This run uses the ASAP7 PDK with modified .lib files. The gates' delay, capacitance and power values were changed, so the results differ from those of the original ASAP7. The other PDK files (.lef, .gds, wire RC) are unchanged.

**config.mk**
```make
export PLATFORM = asap7
export DESIGN_NAME = instruction_fetch_unit
export DESIGN_NICKNAME = d
export VERILOG_FILES = /design/src/rtl/instruction_fetch_unit.sv
export SDC_FILE = /design/constraint.sdc
export NUM_CORES = 1
export LEC_CHECK = 0
export BC_NLDM_LIB_FILES = /design/modified/asap7sc7p5t_AO_RVT_FF_nldm_211120.lib /design/modified/asap7sc7p5t_INVBUF_RVT_FF_nldm_220122.lib /design/modified/asap7sc7p5t_OA_RVT_FF_nldm_211120.lib /design/modified/asap7sc7p5t_SIMPLE_RVT_FF_nldm_211120.lib /design/modified/asap7sc7p5t_SEQ_RVT_FF_nldm_220123.lib
export BUFFER_PORTS_ARGS = -buffer_cell BUFx2_ASAP7_75t_R
export CORE_MARGIN = 2.5
export CORE_UTILIZATION = 49
export CORNER = BC
export CTS_BUF_LIST = BUFx16f_ASAP7_75t_R
export DETAILED_ROUTE_END_ITERATION = 16
export PLACE_DENSITY = 0.76
export SETUP_SLACK_MARGIN = 20.0
export SYNTH_ARGS = -nofsm -noshare
export SYNTH_HDL_FRONTEND = slang
export SYNTH_SLANG_ARGS = --single-unit
```
**constraint.sdc**
```tcl
# times in ps, capacitances in fF
create_clock -name CLK -period 480 [get_ports CLK]
set_clock_uncertainty 10 [all_clocks]
set_input_delay 96 -clock CLK [delete_from_list [all_inputs] [get_ports CLK]]
set_output_delay 96 -clock CLK [all_outputs]
set_load 3 [all_outputs]
```
**src/rtl/instruction_fetch_unit.sv**
```systemverilog
// ---------------------------------------------------------------------------
// instruction_fetch_unit
//
// Purpose:
//   Single-outstanding-request instruction fetch stage. It issues a word
//   read to instruction memory at PC, registers the returned word into INST,
//   and holds it for the decoder until the downstream releases it (STALL=0).
//   A branch/jump redirect that arrives while a request is still outstanding
//   is parked in a pending-target register until the memory acknowledges
//   the stale request. The stale data is then dropped and fetch resumes at
//   the parked target.
//
// Optional feature (compile-time macro FETCH_MISALIGN_TRAP_EN):
//   defined   : an accepted redirect whose TARGET[1:0] != 0 sets MISALIGN,
//               invalidates INST and parks the unit in HALT (no requests)
//               until reset.
//   undefined : TARGET[1:0] are forced to 2'b00, MISALIGN is tied low and
//               there is no HALT state.
//
// Parameters:
//   RESET_PC   - address of the first fetch after reset
//   NOP_INST   - value presented on INST while INST_VALID=0
//
// Ports:
//   CLK         in   1   clock, all state updates on the rising edge
//   RST         in   1   synchronous active-high reset
//   IMEM_REQ    out  1   instruction-memory read request
//   IMEM_ADDR   out  32  word address of the current request
//   IMEM_ACK    in   1   IMEM_RDATA is valid this cycle
//   IMEM_RDATA  in   32  instruction word from memory
//   STALL       in   1   downstream not ready, hold the current instruction
//   REDIRECT    in   1   taken branch/jump, next PC is TARGET
//   TARGET      in   32  redirect address
//   INST        out  32  registered instruction word
//   INST_VALID  out  1   INST holds a fetched instruction
//   PC          out  32  address of INST
//   PC_PLUS4    out  32  PC+4 (combinational, wraps modulo 2^32)
//   MISALIGN    out  1   sticky misaligned-redirect flag
// ---------------------------------------------------------------------------
module instruction_fetch_unit #(
  parameter logic [31:0] RESET_PC = 32'h0000_0000,
  parameter logic [31:0] NOP_INST = 32'h0000_0013
) (
  input  logic        CLK,
  input  logic        RST,
  output logic        IMEM_REQ,
  output logic [31:0] IMEM_ADDR,
  input  logic        IMEM_ACK,
  input  logic [31:0] IMEM_RDATA,
  input  logic        STALL,
  input  logic        REDIRECT,
  input  logic [31:0] TARGET,
  output logic [31:0] INST,
  output logic        INST_VALID,
  output logic [31:0] PC,
  output logic [31:0] PC_PLUS4,
  output logic        MISALIGN
);

  // REQ   : request outstanding at r_pc, data will be kept
  // DRAIN : request outstanding at r_pc, data will be dropped (redirect seen)
  // HOLD  : INST valid, waiting for the downstream to release it
  // HALT  : misaligned redirect trapped, idle until reset
  localparam logic [1:0] S_REQ   = 2'd0;
  localparam logic [1:0] S_DRAIN = 2'd1;
  localparam logic [1:0] S_HOLD  = 2'd2;
`ifdef FETCH_MISALIGN_TRAP_EN
  localparam logic [1:0] S_HALT  = 2'd3;
`endif

  logic [1:0]  r_state;
  logic [1:0]  w_state_nxt;
  logic [31:0] r_pc;
  logic [31:0] r_inst;
  logic        r_inst_valid;
  logic [31:0] r_pend;

  logic [31:0] w_pc_plus4;
  logic [31:0] w_target;
  logic        w_tgt_bad;
  logic        w_accept;
  logic        w_trap;
  logic        w_imem_req;

  assign w_pc_plus4 = r_pc + 32'd4;

`ifdef FETCH_MISALIGN_TRAP_EN
  assign w_target  = TARGET;
  assign w_tgt_bad = |TARGET[1:0];
`else
  // Low address bits are dropped so a misaligned target fetches the
  // enclosing word instead of trapping.
  assign w_target  = TARGET & 32'hFFFF_FFFC;
  assign w_tgt_bad = 1'b0;
`endif

  // A redirect is only honoured while a request is in flight or when the
  // held instruction is being released; a stalled HOLD ignores it.
  always_comb begin
    w_accept = 1'b0;
    case (r_state)
      S_REQ:   w_accept = REDIRECT;
      S_DRAIN: w_accept = REDIRECT;
      S_HOLD:  w_accept = REDIRECT && !STALL;
      default: w_accept = 1'b0;
    endcase
  end

  assign w_trap = w_accept && w_tgt_bad;

  // ---- state register -----------------------------------------------------
  always_ff @(posedge CLK) begin
    if (RST) begin
      r_state <= S_REQ;
    end else begin
      r_state <= w_state_nxt;
    end
  end

  // ---- next-state logic ---------------------------------------------------
  always_comb begin
    w_state_nxt = r_state;
    case (r_state)
      S_REQ: begin
        // Redirect with simultaneous ACK restarts immediately in REQ.
        if (REDIRECT && !IMEM_ACK) begin
          w_state_nxt = S_DRAIN;
        end else if (!REDIRECT && IMEM_ACK) begin
          w_state_nxt = S_HOLD;
        end
      end
      S_DRAIN: begin
        if (IMEM_ACK) begin
          w_state_nxt = S_REQ;
        end
      end
      S_HOLD: begin
        if (!STALL) begin
          w_state_nxt = S_REQ;
        end
      end
`ifdef FETCH_MISALIGN_TRAP_EN
      S_HALT: begin
        w_state_nxt = S_HALT;
      end
`endif
      default: begin
        w_state_nxt = S_REQ;
      end
    endcase
`ifdef FETCH_MISALIGN_TRAP_EN
    if (w_trap) begin
      w_state_nxt = S_HALT;
    end
`endif
  end

  // ---- output logic -------------------------------------------------------
  always_comb begin
    w_imem_req = 1'b0;
    case (r_state)
      S_REQ:   w_imem_req = 1'b1;
      S_DRAIN: w_imem_req = 1'b1;
      default: w_imem_req = 1'b0;
    endcase
    // No request may be visible while reset is asserted, even though the
    // state register may already read REQ.
    if (RST) begin
      w_imem_req = 1'b0;
    end
  end

  assign IMEM_REQ   = w_imem_req;
  // The address is simply PC: it cannot move while a request is pending,
  // because PC only changes on ACK or when leaving HOLD.
  assign IMEM_ADDR  = r_pc;
  assign INST       = r_inst;
  assign INST_VALID = r_inst_valid;
  assign PC         = r_pc;
  assign PC_PLUS4   = w_pc_plus4;

  // ---- fetch datapath -----------------------------------------------------
  always_ff @(posedge CLK) begin
    if (RST) begin
      r_pc         <= RESET_PC;
      r_inst       <= NOP_INST;
      r_inst_valid <= 1'b0;
      r_pend       <= 32'h0000_0000;
    end else if (w_trap) begin
      r_inst       <= NOP_INST;
      r_inst_valid <= 1'b0;
    end else begin
      case (r_state)
        S_REQ: begin
          if (REDIRECT) begin
            // Returned data (if any) belongs to the wrong path.
            if (IMEM_ACK) begin
              r_pc <= w_target;
            end else begin
              r_pend <= w_target;
            end
          end else if (IMEM_ACK) begin
            r_inst       <= IMEM_RDATA;
            r_inst_valid <= 1'b1;
          end
        end
        S_DRAIN: begin
          // The newest redirect always wins over the parked one.
          if (REDIRECT) begin
            r_pend <= w_target;
          end
          if (IMEM_ACK) begin
            r_pc <= REDIRECT ? w_target : r_pend;
          end
        end
        S_HOLD: begin
          if (!STALL) begin
            r_pc         <= REDIRECT ? w_target : w_pc_plus4;
            r_inst       <= NOP_INST;
            r_inst_valid <= 1'b0;
          end
        end
        default: begin
        end
      endcase
    end
  end

`ifdef FETCH_MISALIGN_TRAP_EN
  logic r_misalign;

  always_ff @(posedge CLK) begin
    if (RST) begin
      r_misalign <= 1'b0;
    end else if (w_trap) begin
      r_misalign <= 1'b1;
    end
  end

  assign MISALIGN = r_misalign;
`else
  assign MISALIGN = 1'b0;
`endif

endmodule

```
**asap7_excerpts/config.mk**
```make
# From asap7/config.mk (excerpt)
# The design's config.mk overrides what is set with ?=.
export DONT_USE_CELLS          = *x1p*_ASAP7* *xp*_ASAP7*
export DONT_USE_CELLS          += SDF* ICG*
export IO_PLACER_H             ?= M4
export IO_PLACER_V             ?= M5
export MIN_ROUTING_LAYER       ?= M2
export MIN_CLK_ROUTING_LAYER   ?= M4
export MAX_ROUTING_LAYER       ?= M7
```
**asap7_excerpts/tech.lef**
```lef
# From asap7/lef/asap7_tech_1x_201209.lef (excerpt)
LAYER M2
  TYPE ROUTING ;
  DIRECTION HORIZONTAL ;
  WIDTH 0.018 ;
  PITCH 0.045 0.036 ;
END M2
LAYER M3
  TYPE ROUTING ;
  DIRECTION VERTICAL ;
  PITCH 0.036 ;
  WIDTH 0.018 ;
END M3
LAYER M4
  TYPE ROUTING ;
  DIRECTION HORIZONTAL ;
  PITCH 0.048 ;
  WIDTH 0.024 ;
END M4
LAYER M5
  TYPE ROUTING ;
  DIRECTION VERTICAL ;
  PITCH 0.048 ;
  WIDTH 0.024 ;
END M5
LAYER M6
  TYPE ROUTING ;
  DIRECTION HORIZONTAL ;
  PITCH 0.064 ;
  WIDTH 0.032 ;
END M6
LAYER M7
  TYPE ROUTING ;
  DIRECTION VERTICAL ;
  PITCH 0.064 ;
  WIDTH 0.032 ;
  TYPE ROUTING ;
  DIRECTION VERTICAL ;
END M7
# From asap7/lef/asap7sc7p5t_28_R_1x_220121a.lef (excerpt)
SITE asap7sc7p5t
  CLASS CORE ;
  SIZE 0.054 BY 0.270 ;
END asap7sc7p5t
```
**asap7_excerpts/setRC.tcl**
```tcl
# From asap7/setRC.tcl (excerpt)
# Resistance in kohm and capacitance in fF, per um of wire. Final timing uses extracted values instead.
set_layer_rc -layer M2 -resistance 4.62311E-02 -capacitance 1.84542E-01
set_layer_rc -layer M3 -resistance 3.63251E-02 -capacitance 1.53955E-01
set_layer_rc -layer M4 -resistance 2.03083E-02 -capacitance 1.89434E-01
set_layer_rc -layer M5 -resistance 1.93005E-02 -capacitance 1.71593E-01
set_layer_rc -layer M6 -resistance 1.18619E-02 -capacitance 1.76146E-01
set_layer_rc -layer M7 -resistance 1.25311E-02 -capacitance 1.47030E-01
set_wire_rc -signal -resistance 3.23151E-02 -capacitance 1.73323E-01
set_wire_rc -clock -resistance 5.13971E-02 -capacitance 1.44549E-01
```
**asap7_excerpts/modified/cells.lib**
```liberty
/* modified .lib: these are not the original PDK's values */
/* Excerpt of the modified library that the flow read. Cells: for some kinds of gate, the type with
   the most total area after synthesis of the first run. Some cells of the worst setup path after
   synthesis of the first run are included. Delay tables are given for some arcs of that path, cut
   to the rows and columns near its slews and loads. Further tables are examples, with their first
   few index points only. All files have the units and conditions of the first. Other cells,
   attributes and tables are omitted. */
/* /design/modified/asap7sc7p5t_AO_RVT_FF_nldm_211120.lib (modified) */
library (asap7sc7p5t_AO_RVT_FF_nldm_211120) {
  delay_model : table_lookup;
  capacitive_load_unit (1,ff);
  leakage_power_unit : "1pW";
  time_unit : "1ps";
  voltage_unit : "1V";
  nom_voltage : 0.77;
  lu_table_template (delay_template_7x7_x1) {
    variable_1 : input_net_transition;
    variable_2 : total_output_net_capacitance;
  }
  power_lut_template (power_template_7x7_x1) {
    variable_1 : input_transition_time;
    variable_2 : total_output_net_capacitance;
  }
  cell (AO21x1_ASAP7_75t_R) {
    area : 0.08748;
    leakage_power () {
      value : 52.4897;
    }
    pin (Y) {
      direction : output;
      function : "(A1 * A2) + (B)";
      max_capacitance : 46.08;
      timing () {
        related_pin : "A1";
        timing_sense : positive_unate;
        timing_type : combinational;
        cell_rise (delay_template_7x7_x1) {
          index_1 ("5, 10");
          index_2 ("0.72, 1.44");
          values ( \
            "18.5813, 22.0092", \
            "19.9044, 23.3378" \
          );
        }
      }
      internal_power () {
        related_pin : "B";
        when : "(!A1 * !A2)";
        rise_power (power_template_7x7_x1) {
          index_1 ("5, 10, 20");
          index_2 ("0.72, 1.44");
          values ( \
            "0.165669, 0.173463", \
            "0.157714, 0.164127", \
            "0.153056, 0.15887" \
          );
        }
      }
    }
    pin (A1) {
      direction : input;
      capacitance : 0.589008;
    }
    pin (A2) {
      direction : input;
      capacitance : 0.602464;
    }
    pin (B) {
      direction : input;
      capacitance : 0.60274;
    }
  }
}
/* /design/modified/asap7sc7p5t_INVBUF_RVT_FF_nldm_220122.lib (modified) */
library (asap7sc7p5t_INVBUF_RVT_FF_nldm_211120) {
  lu_table_template (delay_template_7x7_x1) {
    variable_1 : input_net_transition;
    variable_2 : total_output_net_capacitance;
  }
  power_lut_template (power_template_7x7_x1) {
    variable_1 : input_transition_time;
    variable_2 : total_output_net_capacitance;
  }
  cell (BUFx2_ASAP7_75t_R) {
    area : 0.0729;
    leakage_power () {
      value : 35.6612;
    }
    pin (Y) {
      direction : output;
      function : "A";
      max_capacitance : 92.16;
      internal_power () {
        related_pin : "A";
        rise_power (power_template_7x7_x1) {
          index_1 ("5, 10, 20");
          index_2 ("1.44, 2.88");
          values ( \
            "0.241078, 0.25208", \
            "0.233862, 0.243442", \
            "0.227736, 0.234428" \
          );
        }
      }
    }
    pin (A) {
      direction : input;
      capacitance : 0.646287;
    }
  }
  cell (BUFx6f_ASAP7_75t_R) {
    area : 0.1458;
    pin (Y) {
      direction : output;
      function : "A";
      max_capacitance : 184.32;
      timing () {
        related_pin : "A";
        timing_sense : positive_unate;
        timing_type : combinational;
        cell_fall (delay_template_7x7_x1) {
          index_1 ("5, 10, 20, 40, 80");
          index_2 ("2.88, 5.76, 11.52");
          values ( \
            "15.7438, 17.9456, 21.6455", \
            "18.0429, 20.2285, 23.9558", \
            "22.1948, 24.4143, 28.0733", \
            "28.1538, 30.4965, 34.3251", \
            "36.5125, 39.06, 43.1775" \
          );
        }
      }
    }
    pin (A) {
      direction : input;
      capacitance : 1.49314;
    }
  }
  cell (INVx1_ASAP7_75t_R) {
    area : 0.04374;
    leakage_power () {
      value : 18.9174;
    }
    pin (Y) {
      direction : output;
      function : "!A";
      max_capacitance : 46.08;
      timing () {
        related_pin : "A";
        timing_sense : negative_unate;
        timing_type : combinational;
        cell_rise (delay_template_7x7_x1) {
          index_1 ("5, 10");
          index_2 ("0.72, 1.44");
          values ( \
            "5.71435, 7.88715", \
            "7.34051, 9.73738" \
          );
        }
      }
    }
    pin (A) {
      direction : input;
      capacitance : 0.69739;
    }
  }
}
/* /design/modified/asap7sc7p5t_OA_RVT_FF_nldm_211120.lib (modified) */
library (asap7sc7p5t_OA_RVT_FF_nldm_211120) {
  lu_table_template (delay_template_7x7_x1) {
    variable_1 : input_net_transition;
    variable_2 : total_output_net_capacitance;
  }
  cell (OA211x2_ASAP7_75t_R) {
    area : 0.11664;
    leakage_power () {
      value : 59.3298;
    }
    pin (Y) {
      direction : output;
      function : "(A1 * B * C) + (A2 * B * C)";
      max_capacitance : 92.16;
      timing () {
        related_pin : "A1";
        timing_sense : positive_unate;
        timing_type : combinational;
        cell_rise (delay_template_7x7_x1) {
          index_1 ("5, 10, 20");
          index_2 ("1.44, 2.88");
          values ( \
            "35.2334, 40.4832", \
            "37.8172, 42.8929", \
            "42.792, 47.9909" \
          );
        }
      }
    }
    pin (A1) {
      direction : input;
      capacitance : 0.568224;
    }
    pin (A2) {
      direction : input;
      capacitance : 0.59894;
    }
    pin (B) {
      direction : input;
      capacitance : 0.458868;
    }
    pin (C) {
      direction : input;
      capacitance : 0.469624;
    }
  }
}
/* /design/modified/asap7sc7p5t_SIMPLE_RVT_FF_nldm_211120.lib (modified) */
library (asap7sc7p5t_SIMPLE_RVT_FF_nldm_250407) {
  lu_table_template (delay_template_7x7) {
    variable_1 : input_net_transition;
    variable_2 : total_output_net_capacitance;
  }
  cell (AND2x2_ASAP7_75t_R) {
    area : 0.08748;
    cell_leakage_power : 69.456;
    leakage_power () {
      value : 69.456;
    }
    pin (Y) {
      direction : output;
      function : "(A * B)";
      max_capacitance : 92.16;
      timing () {
        related_pin : "B";
        timing_sense : positive_unate;
        timing_type : combinational;
        cell_rise (delay_template_7x7) {
          index_1 ("20, 40");
          index_2 ("2.88, 5.76");
          values ( \
            "27.3134, 32.9275", \
            "31.9271, 37.6065" \
          );
        }
      }
    }
    pin (A) {
      direction : input;
      capacitance : 0.576838;
    }
    pin (B) {
      direction : input;
      capacitance : 0.588551;
    }
  }
  cell (NAND2x1_ASAP7_75t_R) {
    area : 0.08748;
    cell_leakage_power : 27.7487;
    leakage_power () {
      value : 27.7487;
    }
    pin (Y) {
      direction : output;
      function : "(!A) + (!B)";
      max_capacitance : 46.08;
      timing () {
        related_pin : "B";
        timing_sense : negative_unate;
        timing_type : combinational;
        cell_rise (delay_template_7x7) {
          index_1 ("10, 20, 40");
          index_2 ("0.72, 1.44, 2.88");
          values ( \
            "14.5152, 18.4445, 25.8358", \
            "18.6859, 23.8824, 32.1125", \
            "24.7932, 31.6014, 42.406" \
          );
        }
      }
    }
    pin (A) {
      direction : input;
      capacitance : 1.14372;
    }
    pin (B) {
      direction : input;
      capacitance : 1.14538;
    }
  }
  cell (NOR2x1_ASAP7_75t_R) {
    area : 0.08748;
    cell_leakage_power : 20.1841;
    leakage_power () {
      value : 20.1841;
    }
    pin (Y) {
      direction : output;
      function : "(!A * !B)";
      max_capacitance : 46.08;
      timing () {
        related_pin : "A";
        timing_sense : negative_unate;
        timing_type : combinational;
        cell_rise (delay_template_7x7) {
          index_1 ("5, 10, 20");
          index_2 ("0.72, 1.44, 2.88");
          values ( \
            "10.228, 13.0756, 18.6453", \
            "12.0652, 15.0037, 20.6012", \
            "14.432, 17.9356, 24.1553" \
          );
        }
      }
    }
    pin (A) {
      direction : input;
      capacitance : 0.827974;
    }
    pin (B) {
      direction : input;
      capacitance : 0.839184;
    }
  }
  cell (OR3x1_ASAP7_75t_R) {
    area : 0.08748;
    cell_leakage_power : 28.3946;
    leakage_power () {
      value : 28.3946;
    }
    pin (Y) {
      direction : output;
      function : "(A) + (B) + (C)";
      max_capacitance : 46.08;
    }
    pin (A) {
      direction : input;
      capacitance : 0.601399;
    }
    pin (B) {
      direction : input;
      capacitance : 0.564132;
    }
    pin (C) {
      direction : input;
      capacitance : 0.594567;
    }
  }
  cell (OR3x2_ASAP7_75t_R) {
    area : 0.10206;
    pin (Y) {
      direction : output;
      function : "(A) + (B) + (C)";
      max_capacitance : 92.16;
      timing () {
        related_pin : "C";
        timing_sense : positive_unate;
        timing_type : combinational;
        cell_fall (delay_template_7x7) {
          index_1 ("10, 20, 40, 80");
          index_2 ("1.44, 2.88");
          values ( \
            "38.2388, 42.6457", \
            "40.8047, 45.2058", \
            "45.2669, 49.7614", \
            "52.2374, 56.8601" \
          );
        }
      }
    }
    pin (A) {
      direction : input;
      capacitance : 0.602205;
    }
    pin (B) {
      direction : input;
      capacitance : 0.564083;
    }
    pin (C) {
      direction : input;
      capacitance : 0.591935;
    }
  }
  cell (TIELOx1_ASAP7_75t_R) {
    area : 0.04374;
    cell_leakage_power : 0.56683;
    leakage_power () {
      value : 0.56683;
    }
    pin (L) {
      direction : output;
      function : "0";
    }
  }
  cell (XNOR2x2_ASAP7_75t_R) {
    area : 0.16038;
    cell_leakage_power : 115.774;
    leakage_power () {
      value : 115.774;
    }
    pin (Y) {
      direction : output;
      function : "(A * B) + (!A * !B)";
      max_capacitance : 92.16;
      timing () {
        related_pin : "A";
        timing_sense : non_unate;
        timing_type : combinational;
        cell_rise (delay_template_7x7) {
          index_1 ("5, 10, 20");
          index_2 ("1.44, 2.88, 5.76");
          values ( \
            "25.9191, 28.7534, 33.8419", \
            "27.3634, 30.2044, 35.2878", \
            "29.8911, 32.7285, 37.825" \
          );
        }
      }
    }
    pin (A) {
      direction : input;
      capacitance : 0.85497;
    }
    pin (B) {
      direction : input;
      capacitance : 0.801329;
    }
  }
}
/* /design/modified/asap7sc7p5t_SEQ_RVT_FF_nldm_220123.lib (modified) */
library (asap7sc7p5t_SEQ_RVT_FF_nldm_220123) {
  lu_table_template (delay_template_7x7) {
    variable_1 : input_net_transition;
    variable_2 : total_output_net_capacitance;
  }
  power_lut_template (passive_power_template_7x1) {
    variable_1 : input_transition_time;
  }
  cell (DFFHQNx1_ASAP7_75t_R) {
    area : 0.2916;
    leakage_power () {
      value : 84.3909;
    }
    pin (QN) {
      direction : output;
      function : "IQN";
      max_capacitance : 46.08;
      timing () {
        related_pin : "CLK";
        timing_sense : non_unate;
        timing_type : rising_edge;
        cell_fall (delay_template_7x7) {
          index_1 ("5, 10");
          index_2 ("5.76, 11.52, 23.04");
          values ( \
            "104.885, 135.622, 192.318", \
            "108.064, 138.771, 195.5" \
          );
        }
      }
    }
    pin (CLK) {
      direction : input;
      capacitance : 0.52723;
      internal_power () {
        when : "(!D * !QN)";
        fall_power (passive_power_template_7x1) {
          index_1 ("5, 10, 20");
          values ( \
            "0.664244, 0.658882, 0.65411" \
          );
        }
      }
    }
    pin (D) {
      direction : input;
      capacitance : 0.627563;
    }
    ff (IQN,IQNN) {
      clocked_on : "CLK";
      next_state : "!D";
    }
  }
}
```
(results with the modified .lib)
; ---- Word-level counts from Yosys, hierarchy flattened
; Cells that the tools add are included.
[word_totals]
reg_bits = 99
latch_bits = 0
mem_bits_rw = 0
mem_bits_ro = 0
in_bits = 69
out_inout_bits = 131
wordCells = 53
memories = 0
[classes]
n_addsub = 1
n_mul = 0
div = 0
order_cmp = 0
n_eq_ne = 9
n_shift = 0
muxes = 25
n_bitwise = 0
reduce_logical = 13
[op_table]
columns = op, n
row1 = two-way mux 32 bit, 11
row2 = one-hot mux 32 bit (2 select lines), 2
row3 = one-hot mux 32 bit (3 select lines), 1
row4 = "adder 32 x 3 -> 32 bit, second input constant", 1
row5 = "!= test 2 bit, second input constant", 6
row6 = two-way mux 2 bit, 4
row7 = one-hot mux 2 bit (3 select lines), 1
row8 = AND reduction 3 bit, 2
row9 = two-way mux 1 bit, 5
row10 = AND reduction 5 bit, 1
row11 = AND reduction 4 bit, 1
row12 = nonzero test 2 bit, 2
row13 = "!= test 3 bit, second input constant", 1
row14 = nonzero test 3 bit, 1
row15 = "== test 2 x 1 -> 1 bit, second input constant", 1
row16 = "== test 2 bit, second input constant", 1
row17 = logical AND 1 bit, 2
row18 = logical NOT 1 bit, 2
row19 = logical NOT 2 bit, 1
row20 = one-hot mux 1 bit (2 select lines), 1
row21 = OR reduction 2 bit, 1

; ---- Logic depth before layout (Yosys ltp)
; Gate-level depths: netlist of the first run.
[depth]
ltp_word = 5
depth_mapped = 9
ltp_nobuf = 6

; ---- Worst setup path before layout of the first run
; No wires, ideal clock.
[synth_path]
path_kind = reg2out
startpoint = register r_pc[2] (netlist: IMEM_ADDR[2])
endpoint = output port PC_PLUS4[23]
arrival_time_ps = 400.1
t_required_ps = 374.0
setup_slack_ps = -26.1
stages_incl_launch_ff = 9
path_buffers = 2
cell_sequence = DFFHQNx1 -> OR4x1 -> BUFx6f -> OR3x1 -> BUFx6f -> OR3x2 -> OR3x2 -> NAND2x1 -> AND2x2
[synth_between]
elab_chain_cells = 1
[synth_lines]
columns = item, line_no
row1 = start: declaration, 73  ; logic [31:0] r_pc;
row2 = start signal: assignment, 198  ; r_pc <= w_target;
row3 = start signal: assignment, 213  ; r_pc <= REDIRECT ? w_target : r_pend;
row4 = start signal: assignment, 218  ; r_pc <= REDIRECT ? w_target : w_pc_plus4;
row5 = adder 32 x 3 -> 32 bit, 85  ; assign w_pc_plus4 = r_pc + 32'd4;
row6 = end: declaration, 56  ; output logic [31:0] PC_PLUS4,
; No other way between the ends.

; ---- Final worst setup path of the first run
[layout_path]
startpoint = register r_pc[2] (netlist: IMEM_ADDR[2])
endpoint = output port PC_PLUS4[31]
; Same word-level chain as after synthesis.

; ---- Cells and area after synthesis of the first run, for the excerpt's cell types
[synth_cell_usage]
columns = cell_type, n, total_area_um2
row1 = DFFHQNx1, 99, 28.868
row2 = BUFx2, 88, 6.415
row3 = AO21x1, 73, 6.386
row4 = INVx1, 120, 5.249
row5 = OA211x2, 44, 5.132
row6 = AND2x2, 47, 4.112
row7 = NAND2x1, 47, 4.112
row8 = XNOR2x2, 19, 3.047
row9 = OR3x1, 22, 1.925
row10 = NOR2x1, 11, 0.962
row11 = BUFx6f, 2, 0.292
row12 = OR3x2, 2, 0.204
row13 = TIELOx1, 1, 0.044
row14 = types not in the excerpt (23), 197, 24.115
row15 = all cells, 772, 90.863

; ---- Cell delays on the worst setup path before layout of the first run
; No wires, ideal clock.
[synth_path_start]
path_kind = reg2out
launch_clk_at_ps = 0.0
[synth_arcs]
columns = cell_type, arc, edge_in_out, input_slew_ps, load_fF, cell_delay_ps
row1 = DFFHQNx1, CLK -> QN, rise -> fall, 0.0, 7.62, 111.7
row2 = OR4x1, A -> Y, fall -> fall, 97.3, 1.49, 65.3
row3 = BUFx6f, A -> Y, fall -> fall, 23.4, 5.57, 25.3
row4 = OR3x1, A -> Y, fall -> fall, 11.7, 1.49, 33.8
row5 = BUFx6f, A -> Y, fall -> fall, 18.9, 7.24, 24.9
row6 = OR3x2, A -> Y, fall -> fall, 13.3, 3.91, 44.5
row7 = OR3x2, C -> Y, fall -> fall, 25.2, 2.33, 44.7
row8 = NAND2x1, B -> Y, fall -> rise, 20.4, 0.59, 17.8
row9 = AND2x2, B -> Y, rise -> rise, 39.3, 3.00, 32.0
[synth_capture]
arrival_time_ps = 400.1
t_required_ps = 374.0
setup_slack_ps = -26.1

(results with the modified .lib)
==> flow_metrics.env, run 1 <==
export IMPL_outcome="finished, violations left"
export IMPL_violations="negative setup slack"
export IMPL_critPathRequiredTime_ps=374
export IMPL_layout_common_cells="BUFx2, INVx1, DFFHQNx1"
export IMPL_maxSlewViolCount=0
export IMPL_power_leakage_nw=39.70
export IMPL_synth_seq_area_share=0.3177
export IMPL_syn_nets=841
export IMPL_routed_via_density=7.341
export IMPL_nNetsFinal=1024
export IMPL_grt_ovfl_total=0
export IMPL_portBuffers=196
export IMPL_grt_max_degree=41
export IMPL_final_common_cell="BUFx2"
export IMPL_syn_area_per_cell_um2=0.1177
export IMPL_h_tree_depth=3
export IMPL_instances_no_fill=1058
export IMPL_antenna_cells=0
export IMPL_postSynth_asyncResetShare=0
export IMPL_clock_sinks=99
export IMPL_synth_seq_cells=99
export IMPL_drive_gt1_frac=0.4635
export IMPL_drc_errors=0
export IMPL_path_max_fanout=3
export IMPL_cts_tree="done"
export IMPL_place_hpwl_mm=1.957
export IMPL_num_rows=49
export IMPL_die_h_um=18.62
export IMPL_critical_path_class="reg -> out"
export IMPL_grt_pass1_vias=6991
export IMPL_hold_path_class="in -> reg"
export IMPL_cts_path_max_buffers=2
export IMPL_start_kind="flip-flop"
export IMPL_maxCapViolCount=0
export IMPL_max_clock_freq_ghz=1.945
export IMPL_rsz0062_at_grt="yes"
export IMPL_finalHoldViolCount=0
export IMPL_wl_m2_um=899
export IMPL_yosys_area_top_type="DFFHQNx1"
export IMPL_clk_latency_ps=56
export IMPL_place_inst=1020
export IMPL_hold_ws_ps=59.18
export IMPL_wl_per_cell_um=2.447
export IMPL_power_density_nw_per_um2=8682
export IMPL_worst_endpoint_arrival_ps=408
export IMPL_worst_slew_pin_slew_ps=133.8
export IMPL_ys_flop_type="DFFHQNx1"
export IMPL_timing_final_ws_setup_ps=-34.10
export IMPL_synth_top_area_frac=0.3177
export IMPL_post_route_period_util=1.071
export IMPL_die_area_um2=346.6
export IMPL_place_worst_setup_slack_ps=25.67
export IMPL_root_buffer="BUFx16f"
export IMPL_yosysWarnings=1
export IMPL_pin_count=200
export IMPL_cts_buffers=9
export IMPL_area_growth_pct=25.48
export IMPL_synth_area_leaders="DFFHQNx1, BUFx2, AO21x1"
export IMPL_gp_congestion=0.5844
export IMPL_dieWidth_um=18.62
export IMPL_grt_pass1_wl_mm=3.834
export IMPL_wl_m4_um=348
export IMPL_setup_viol=15
export IMPL_ant_nets=0
export IMPL_drt_iter0_drc=209
export IMPL_start_util=0.5067
export IMPL_fin_crit_ps=514.1
export IMPL_relSlewSlack=0.5819
export IMPL_grtUsageTotal=0.08646
export IMPL_ys_types=36
export IMPL_core_um2=179.3
export IMPL_cp_end_kind="primary output"
export IMPL_syn_inst=772
export IMPL_clk_pin_slew_ps=15
export IMPL_syn_area_um2=90.86
export IMPL_dr_wl_m3_mm=1.142
export IMPL_ir_worst_vdd_mv=3.434
export IMPL_dr_pass1_iters=4
export IMPL_drt_wl_total_mm=2.589
export IMPL_vias=7767
## cell usage after synthesis, types with 8 or more instances
master      n
AO22x1     17
AND2x2     47
OAI21x1     8
OR3x1      22
OR4x1      10
OA21x2     29
DFFHQNx1   99
OA211x2    44
AO221x1    31
AO21x1     73
BUFx2      88
INVx1     120
AOI221x1   15
AND3x1     44
NAND2x1    47
OAI22x1    11
NOR2x1     11
XNOR2x2    19
AOI21x1     8
## stage by stage
stage,cell area [um2],utilization,TNS [ps],total power [mW]
global route,114.0,0.6358,-346.7,1.015
CTS,112.7,0.6285,-207.5,0.9893
detailed placement,105.6,0.5890,0,0.6350
finish,114.0,0.6358,-220.4,0.9899
global placement,105.6,0.5890,0,0.6326
floorplan,90.94,-,-8.274,0.5601
## repair_timing
item                                    CTS  global route
endpoints found under the hold margin     0             0
setup buffers                            16             6
gates resized for setup                  33            15
endpoints found under the setup margin   16            22
hold buffers                              0             0
pin swaps                                24             9
## logic make-up (layout without fill, tap and decap cells)
logic type,Yosys count,in the layout,synth area share
and+or+nand+nor,200,200,0.2001
xor gates and xnor gates,20,20,0.03530
AOI/OAI and AO/OA,241,241,0.3135
DFF,99,99,0.3177
buffers and inverters,211,399,0.1329
other,1,1,0.0004814
## report_power, final
group,internal [mW],total (mW),switching [mW]
Clock,0.197,0.352,0.154
Sequential,0.315,0.332,0.0172
Combinational,0.159,0.306,0.147
Total,0.671,0.990,0.319
## critical path, cell delays in order (launching register included)
cell,delay (ps)
DFFHQNx2,90
OR4x1,57
BUFx3,28
OR3x1,33
OR3x1,43
OR4x1,50
XNOR2x2,32
BUFx6f,18
## flip-flops by register name, indices dropped and copies added (netlist names)
signal / cells
IMEM_ADDR: 32
INST: 32
r_pend: 32
INST_VALID: 1
r_state: 2
## worst paths after layout
path / from / endpoint / slack [ps] / depth (start not counted)
max: IMEM_ADDR[2] / PC_PLUS4[31] / -34 / 7
min: STALL / r_state[1] / 59 / 3
max reg2reg: r_state[1] / r_pend[27] / 40 / 7
min reg2reg: r_pend[0] / r_pend[0] / 66 / 2
## metal layers
metal,GRT usage,up-vias,share of wire
M1,-,2994,-
M2,0.1788,4065,0.35
M3,0.1588,578,0.44
M4,0.04647,130,0.13
M5,0.04204,0,0.076
M6,0,0,0
M7,0,-,0
## layout make-up
type                            instances  area (um2)
Timing Repair Buffer                  263       22.00
Fill cell                             938       65.30
Clock inverter                          7       1.618
Tie cell                                1     0.04374
Inverter                              120       5.263
Clock buffer                            9       2.887
Multi-Input combinational cell        461       50.42
Sequential cell                        99       28.93
Tap cell                               98       2.858
Power figures use the tool's default switching activity.
==> run 2: changes to the inputs <==
- CORE_MARGIN: 2.5 -> 1
- SKIP_LAST_GASP: not set -> 1
(results with the modified .lib)
==> flow_metrics.env, run 2 (synthesis results as in run 1) <==
export IMPL_dr_pass1_iters=5
export IMPL_grtUsageTotal=0.1102
export IMPL_place_area_um2=104.9
export IMPL_cts_buffers=9
export IMPL_rsz0062_at_grt="yes"
export IMPL_cts_path_max_buffers=2
export IMPL_drt_iter0_drc=188
export IMPL_critPathBufInv=1
export IMPL_vias=7841
export IMPL_layout_common_cells="BUFx2, INVx1, DFFHQNx1"
export IMPL_p_int_mw=0.6727
export IMPL_pwr_share_clk=0.362
export IMPL_wl_per_cell_um=2.181
export IMPL_pin_count=200
export IMPL_relSlewSlack=0.5174
export IMPL_num_rows=50
export IMPL_multiInputGateArea_um2=50.46
export IMPL_holdPathStages=3
export IMPL_die_h_um=15.62
export IMPL_power_leakage_nw=39.57
export IMPL_core_um2=183.0
export IMPL_grt_max_degree=60
export IMPL_violations="negative setup slack"
export IMPL_cp_end_kind="primary output"
export IMPL_slowest_delay_ps=85
export IMPL_finalHoldViolCount=0
export IMPL_gp_congestion=0.5904
export IMPL_post_route_period_util=1.066
export IMPL_drc_errors=0
export IMPL_cts_tree="done"
export IMPL_crit_family="simple AND/OR/NAND/NOR gates"
export IMPL_place_hpwl_mm=1.605
export IMPL_cp_slowest_cell="DFFHQNx1"
export IMPL_h_tree_depth=3
export IMPL_hold_buffers=0
export IMPL_power_density_nw_per_um2=8757
export IMPL_antenna_cells=0
export IMPL_setup_viol=15
export IMPL_r2r_cells=6
export IMPL_seq_power_share=0.334
export IMPL_clk_latency_ps=56
export IMPL_critical_path_class="reg -> out"
export IMPL_drt_wl_total_mm=2.299
export IMPL_seqCellArea_um2=28.93
export IMPL_ant_nets=0
export IMPL_cp_depth=7
export IMPL_path_common_cell="OR3x2"
export IMPL_worst_endpoint_arrival_ps=406
export IMPL_start_util=0.4966
export IMPL_grt_pass1_vias=6986
export IMPL_critPathRequiredTime_ps=374
export IMPL_maxSlewViolCount=0
export IMPL_finalSetupTns_ps=-212.8
export IMPL_ir_worst_vdd_mv=3.988
export IMPL_maxCapViolCount=0
export IMPL_switching_power_mw=0.3230
export IMPL_n_fill_cell=927
export IMPL_max_clock_freq_ghz=1.954
export IMPL_p_total_mw=0.9958
export IMPL_die_area_um2=243.9
export IMPL_stdcell_area_um2=113.7
export IMPL_place_inst=1015
export IMPL_dieWidth_um=15.62
export IMPL_instances_no_fill=1054
export IMPL_clock_sinks=99
export IMPL_fin_crit_ps=511.9
export IMPL_root_buffer="BUFx16f"
export IMPL_drive_gt1_frac=0.4623
export IMPL_nNetsFinal=1018
export IMPL_clk_pin_slew_ps=17
export IMPL_portBuffers=196
export IMPL_start_kind="flip-flop"
export IMPL_final_common_cell="BUFx2"
export IMPL_switching_share=0.3244
export IMPL_area_growth_pct=25.14
export IMPL_routed_via_density=7.439
export IMPL_path_cells="OR3x4 > OR3x2 > OR3x2 > OR3x2 > NAND2x1 > AND2x2 > BUFx3"
export IMPL_hold_path_class="in -> reg"
export IMPL_combPwrFrac=0.304
export IMPL_outcome="finished, violations left"
export IMPL_path_max_fanout=5
export IMPL_timing_final_ws_setup_ps=-31.90
export IMPL_worst_slew_pin_slew_ps=154.4
export IMPL_grt_pass1_wl_mm=3.486
export IMPL_grt_ovfl_total=0
==> run 2: layer usage <==
metal,GRT usage,share of wire,wire length (um)
M7,0,0,0
M6,0,0,0
M2,0.2441,0.35,802
M5,0.04034,0.056,128
M4,0.03574,0.12,275
M3,0.2178,0.47,1092
==> run 2: power by group through the flow <==
stage | clock network (mW) | registers [mW] | logic, mW
floorplan | 0 | 0.343 | 0.217
global placement | 0 | 0.342 | 0.287
detailed placement | 0 | 0.342 | 0.288
CTS | 0.363 | 0.332 | 0.298
global route | 0.373 | 0.333 | 0.314
finish | 0.360 | 0.332 | 0.303
==> run 2: tightest hold or removal path: stages <==
cell	delay (ps)
BUFx2	17
AO21x1	23
AND3x1	17
==> run 2: repair_timing <==
item | in CTS | in global routing
setup endpoints to repair | 16 | 23
hold endpoints to repair | 0 | 0
setup buffers | 17 | 6
pin swaps | 26 | 28
resized for setup | 38 | 20
==> run 2: cell type report <==
class | count | share of cell area
Multi-Input combinational cell | 461 | 0.4438
Tap cell | 100 | 0.02564
Clock buffer | 9 | 0.02539
Timing Repair Buffer | 257 | 0.1886
Inverter | 120 | 0.04629
Clock inverter | 7 | 0.01551
Sequential cell | 99 | 0.2544
Tie cell | 1 | 0.0003847
==> run 2: path summary, 6_finish.rpt <==
path / slack (ps) / startpoint / endpoint
setup / recovery: -32 / IMEM_ADDR[6] / PC_PLUS4[23]
hold / removal: 61 / STALL / r_state[1]
setup reg to reg: 51 / r_state[1] / INST[19]
hold reg to reg: 67 / r_pend[1] / r_pend[1]
==> run 2: metrics by stage <==
step | util | hold WS, ps | setup slack (ps)
2_1_floorplan | - | 62.48 | -8.274
3_3_place_gp | 0.5735 | 64.78 | 14.98
3_5_place_dp | 0.5735 | 64.93 | 13.34
4_1_cts | 0.6148 | 53.83 | -29.89
5_1_grt | 0.6214 | 56.54 | -37.43
6_report | 0.6214 | 60.86 | -31.90
==> run 3: changes to the inputs <==
- REMOVE_ABC_BUFFERS: not set -> 1
(results with the modified .lib)
==> flow_metrics.env, run 3 (synthesis results as in run 1) <==
export IMPL_r2r_start="r_state[1]"
export IMPL_cp_end_kind="primary output"
export IMPL_maxCapViolCount=0
export IMPL_h_tree_depth=3
export IMPL_drt_iter0_drc=174
export IMPL_r2r_slack_ps=36
export IMPL_start_kind="flip-flop"
export IMPL_hold_ws_ps=62.62
export IMPL_dr_pass1_iters=4
export IMPL_cts_path_max_buffers=2
export IMPL_vias=7932
export IMPL_rr_endpoint="IMEM_ADDR[21]"
export IMPL_worst_endpoint_arrival_ps=402
export IMPL_n_fill_cell=1021
export IMPL_grt_max_degree=43
export IMPL_pin_count=200
export IMPL_portBuffers=196
export IMPL_place_hpwl_mm=1.613
export IMPL_num_rows=50
export IMPL_rsz0062_at_grt="yes"
export IMPL_critical_path_class="reg -> out"
export IMPL_drc_errors=0
export IMPL_clk_latency_ps=54
export IMPL_hold_path_class="in -> reg"
export IMPL_cts_buffers=9
export IMPL_hold_buffers=0
export IMPL_dieWidth_um=15.62
export IMPL_final_common_cell="BUFx2"
export IMPL_power_leakage_nw=39.28
export IMPL_timing_final_ws_setup_ps=-28.06
export IMPL_worst_slew_pin_slew_ps=131.1
export IMPL_power_density_nw_per_um2=8530
export IMPL_start_util=0.4966
export IMPL_drive_gt1_frac=0.4620
export IMPL_cp_startpoint="IMEM_ADDR[3]"
export IMPL_grt_pass1_vias=7170
export IMPL_antenna_cells=0
export IMPL_finalHoldViolCount=0
export IMPL_seqCellArea_um2=28.91
export IMPL_nNetsFinal=1025
export IMPL_die_h_um=15.62
export IMPL_path_max_fanout=4
export IMPL_clock_sinks=99
export IMPL_fin_crit_ps=508.1
export IMPL_die_area_um2=243.9
export IMPL_setup_viol=14
export IMPL_utilization=0.6163
export IMPL_r2r_cells=7
export IMPL_ir_worst_vdd_mv=3.260
export IMPL_root_buffer="BUFx16f"
export IMPL_layout_common_cells="BUFx2, INVx1, DFFHQNx1"
export IMPL_max_clock_freq_ghz=1.968
export IMPL_grtUsageTotal=0.1103
export IMPL_area_growth_pct=24.10
export IMPL_multiInputGateArea_um2=50.32
export IMPL_critPathCapture="PC_PLUS4[31]"
export IMPL_routed_via_density=7.476
export IMPL_critPathRequiredTime_ps=374
export IMPL_relSlewSlack=0.5902
export IMPL_grt_ovfl_total=0
export IMPL_drt_wl_total_mm=2.313
export IMPL_outcome="finished, violations left"
export IMPL_gp_congestion=0.5744
export IMPL_maxSlewViolCount=0
export IMPL_core_um2=183.0
export IMPL_wl_per_cell_um=2.180
export IMPL_cts_tree="done"
export IMPL_clk_pin_slew_ps=14
export IMPL_ant_nets=0
export IMPL_post_route_period_util=1.058
export IMPL_violations="negative setup slack"
export IMPL_grt_pass1_wl_mm=3.515
-- run 3: changes by cell type in the layout (fill, tap and decap cells not counted), sizes merged --
cell	delta
INV	+3
CKINVDC	-3
BUF	+7
-- run 3: metal layers --
metal	routed length (um)	global-route usage	up-vias
M7	0	0	-
M6	0	0	0
M5	152	0.05005	0
M4	261	0.02979	150
M3	1087	0.2140	606
M2	811	0.2462	4180
M1	-	-	2996
-- run 3: metrics by stage --
| stage | instances | total power, mW | TNS (ps) | setup slack [ps] | area (um2) |
|---|---|---|---|---|---|
| 6_report | 1061 | 0.9618 | -190.0 | -28.06 | 112.8 |
| 5_1_grt | 1061 | 0.9847 | -328.5 | -39.97 | 112.8 |
| 4_1_cts | 1051 | 0.9579 | -210.2 | -30.74 | 111.0 |
| 3_5_place_dp | 1021 | 0.6318 | 0 | 15.04 | 105.5 |
| 3_3_place_gp | 1021 | 0.6301 | 0 | 16.51 | 105.5 |
| 2_1_floorplan | 681 | 0.5505 | -29974 | -418.4 | 84.04 |
-- run 3: what timing repair did --
item,4_1_cts,5_1_grt
setup buffers,14,10
endpoints found under the setup margin,16,21
pin swaps,15,24
resized for setup,22,23
-- run 3: critical path: stages (launching register included) --
cell and delay (ps):
DFFHQNx1 82, OR4x1 56, BUFx3 29, OR3x1 36
OR3x1 43, OR4x1 50, XNOR2x2 32, BUFx6f 18
-- run 3: worst min-delay path by stage --
stage	start	slack, ps	end	cells after the start
finish	STALL	63	r_state[1]	3
global route	TARGET[20]	62	r_pend[20]	2
floorplan	r_pend[0]	62	r_pend[0]	2
global placement	r_pend[1]	67	r_pend[1]	2
CTS	STALL	59	r_state[1]	3
detailed placement	r_pend[1]	66	r_pend[1]	2
-- run 3: area by class of cell --
cell class	count	share of cell area
timing repair buffer	264	0.1924
tie	1	0.0003879
inverter	120	0.04668
multi-input combinational	461	0.4462
tap	100	0.02586
clock buffer	9	0.02560
clock inverter	7	0.006465
sequential	99	0.2564
-- run 3: power by group --
| part | internal [mW] | leakage [nW] | switching, mW |
|---|---|---|---|
| sequential | 0.315 | 9.02 | 0.0176 |
| combinational | 0.157 | 28.9 | 0.145 |
| clock | 0.190 | 1.41 | 0.137 |
| total | 0.662 | 39.3 | 0.300 |
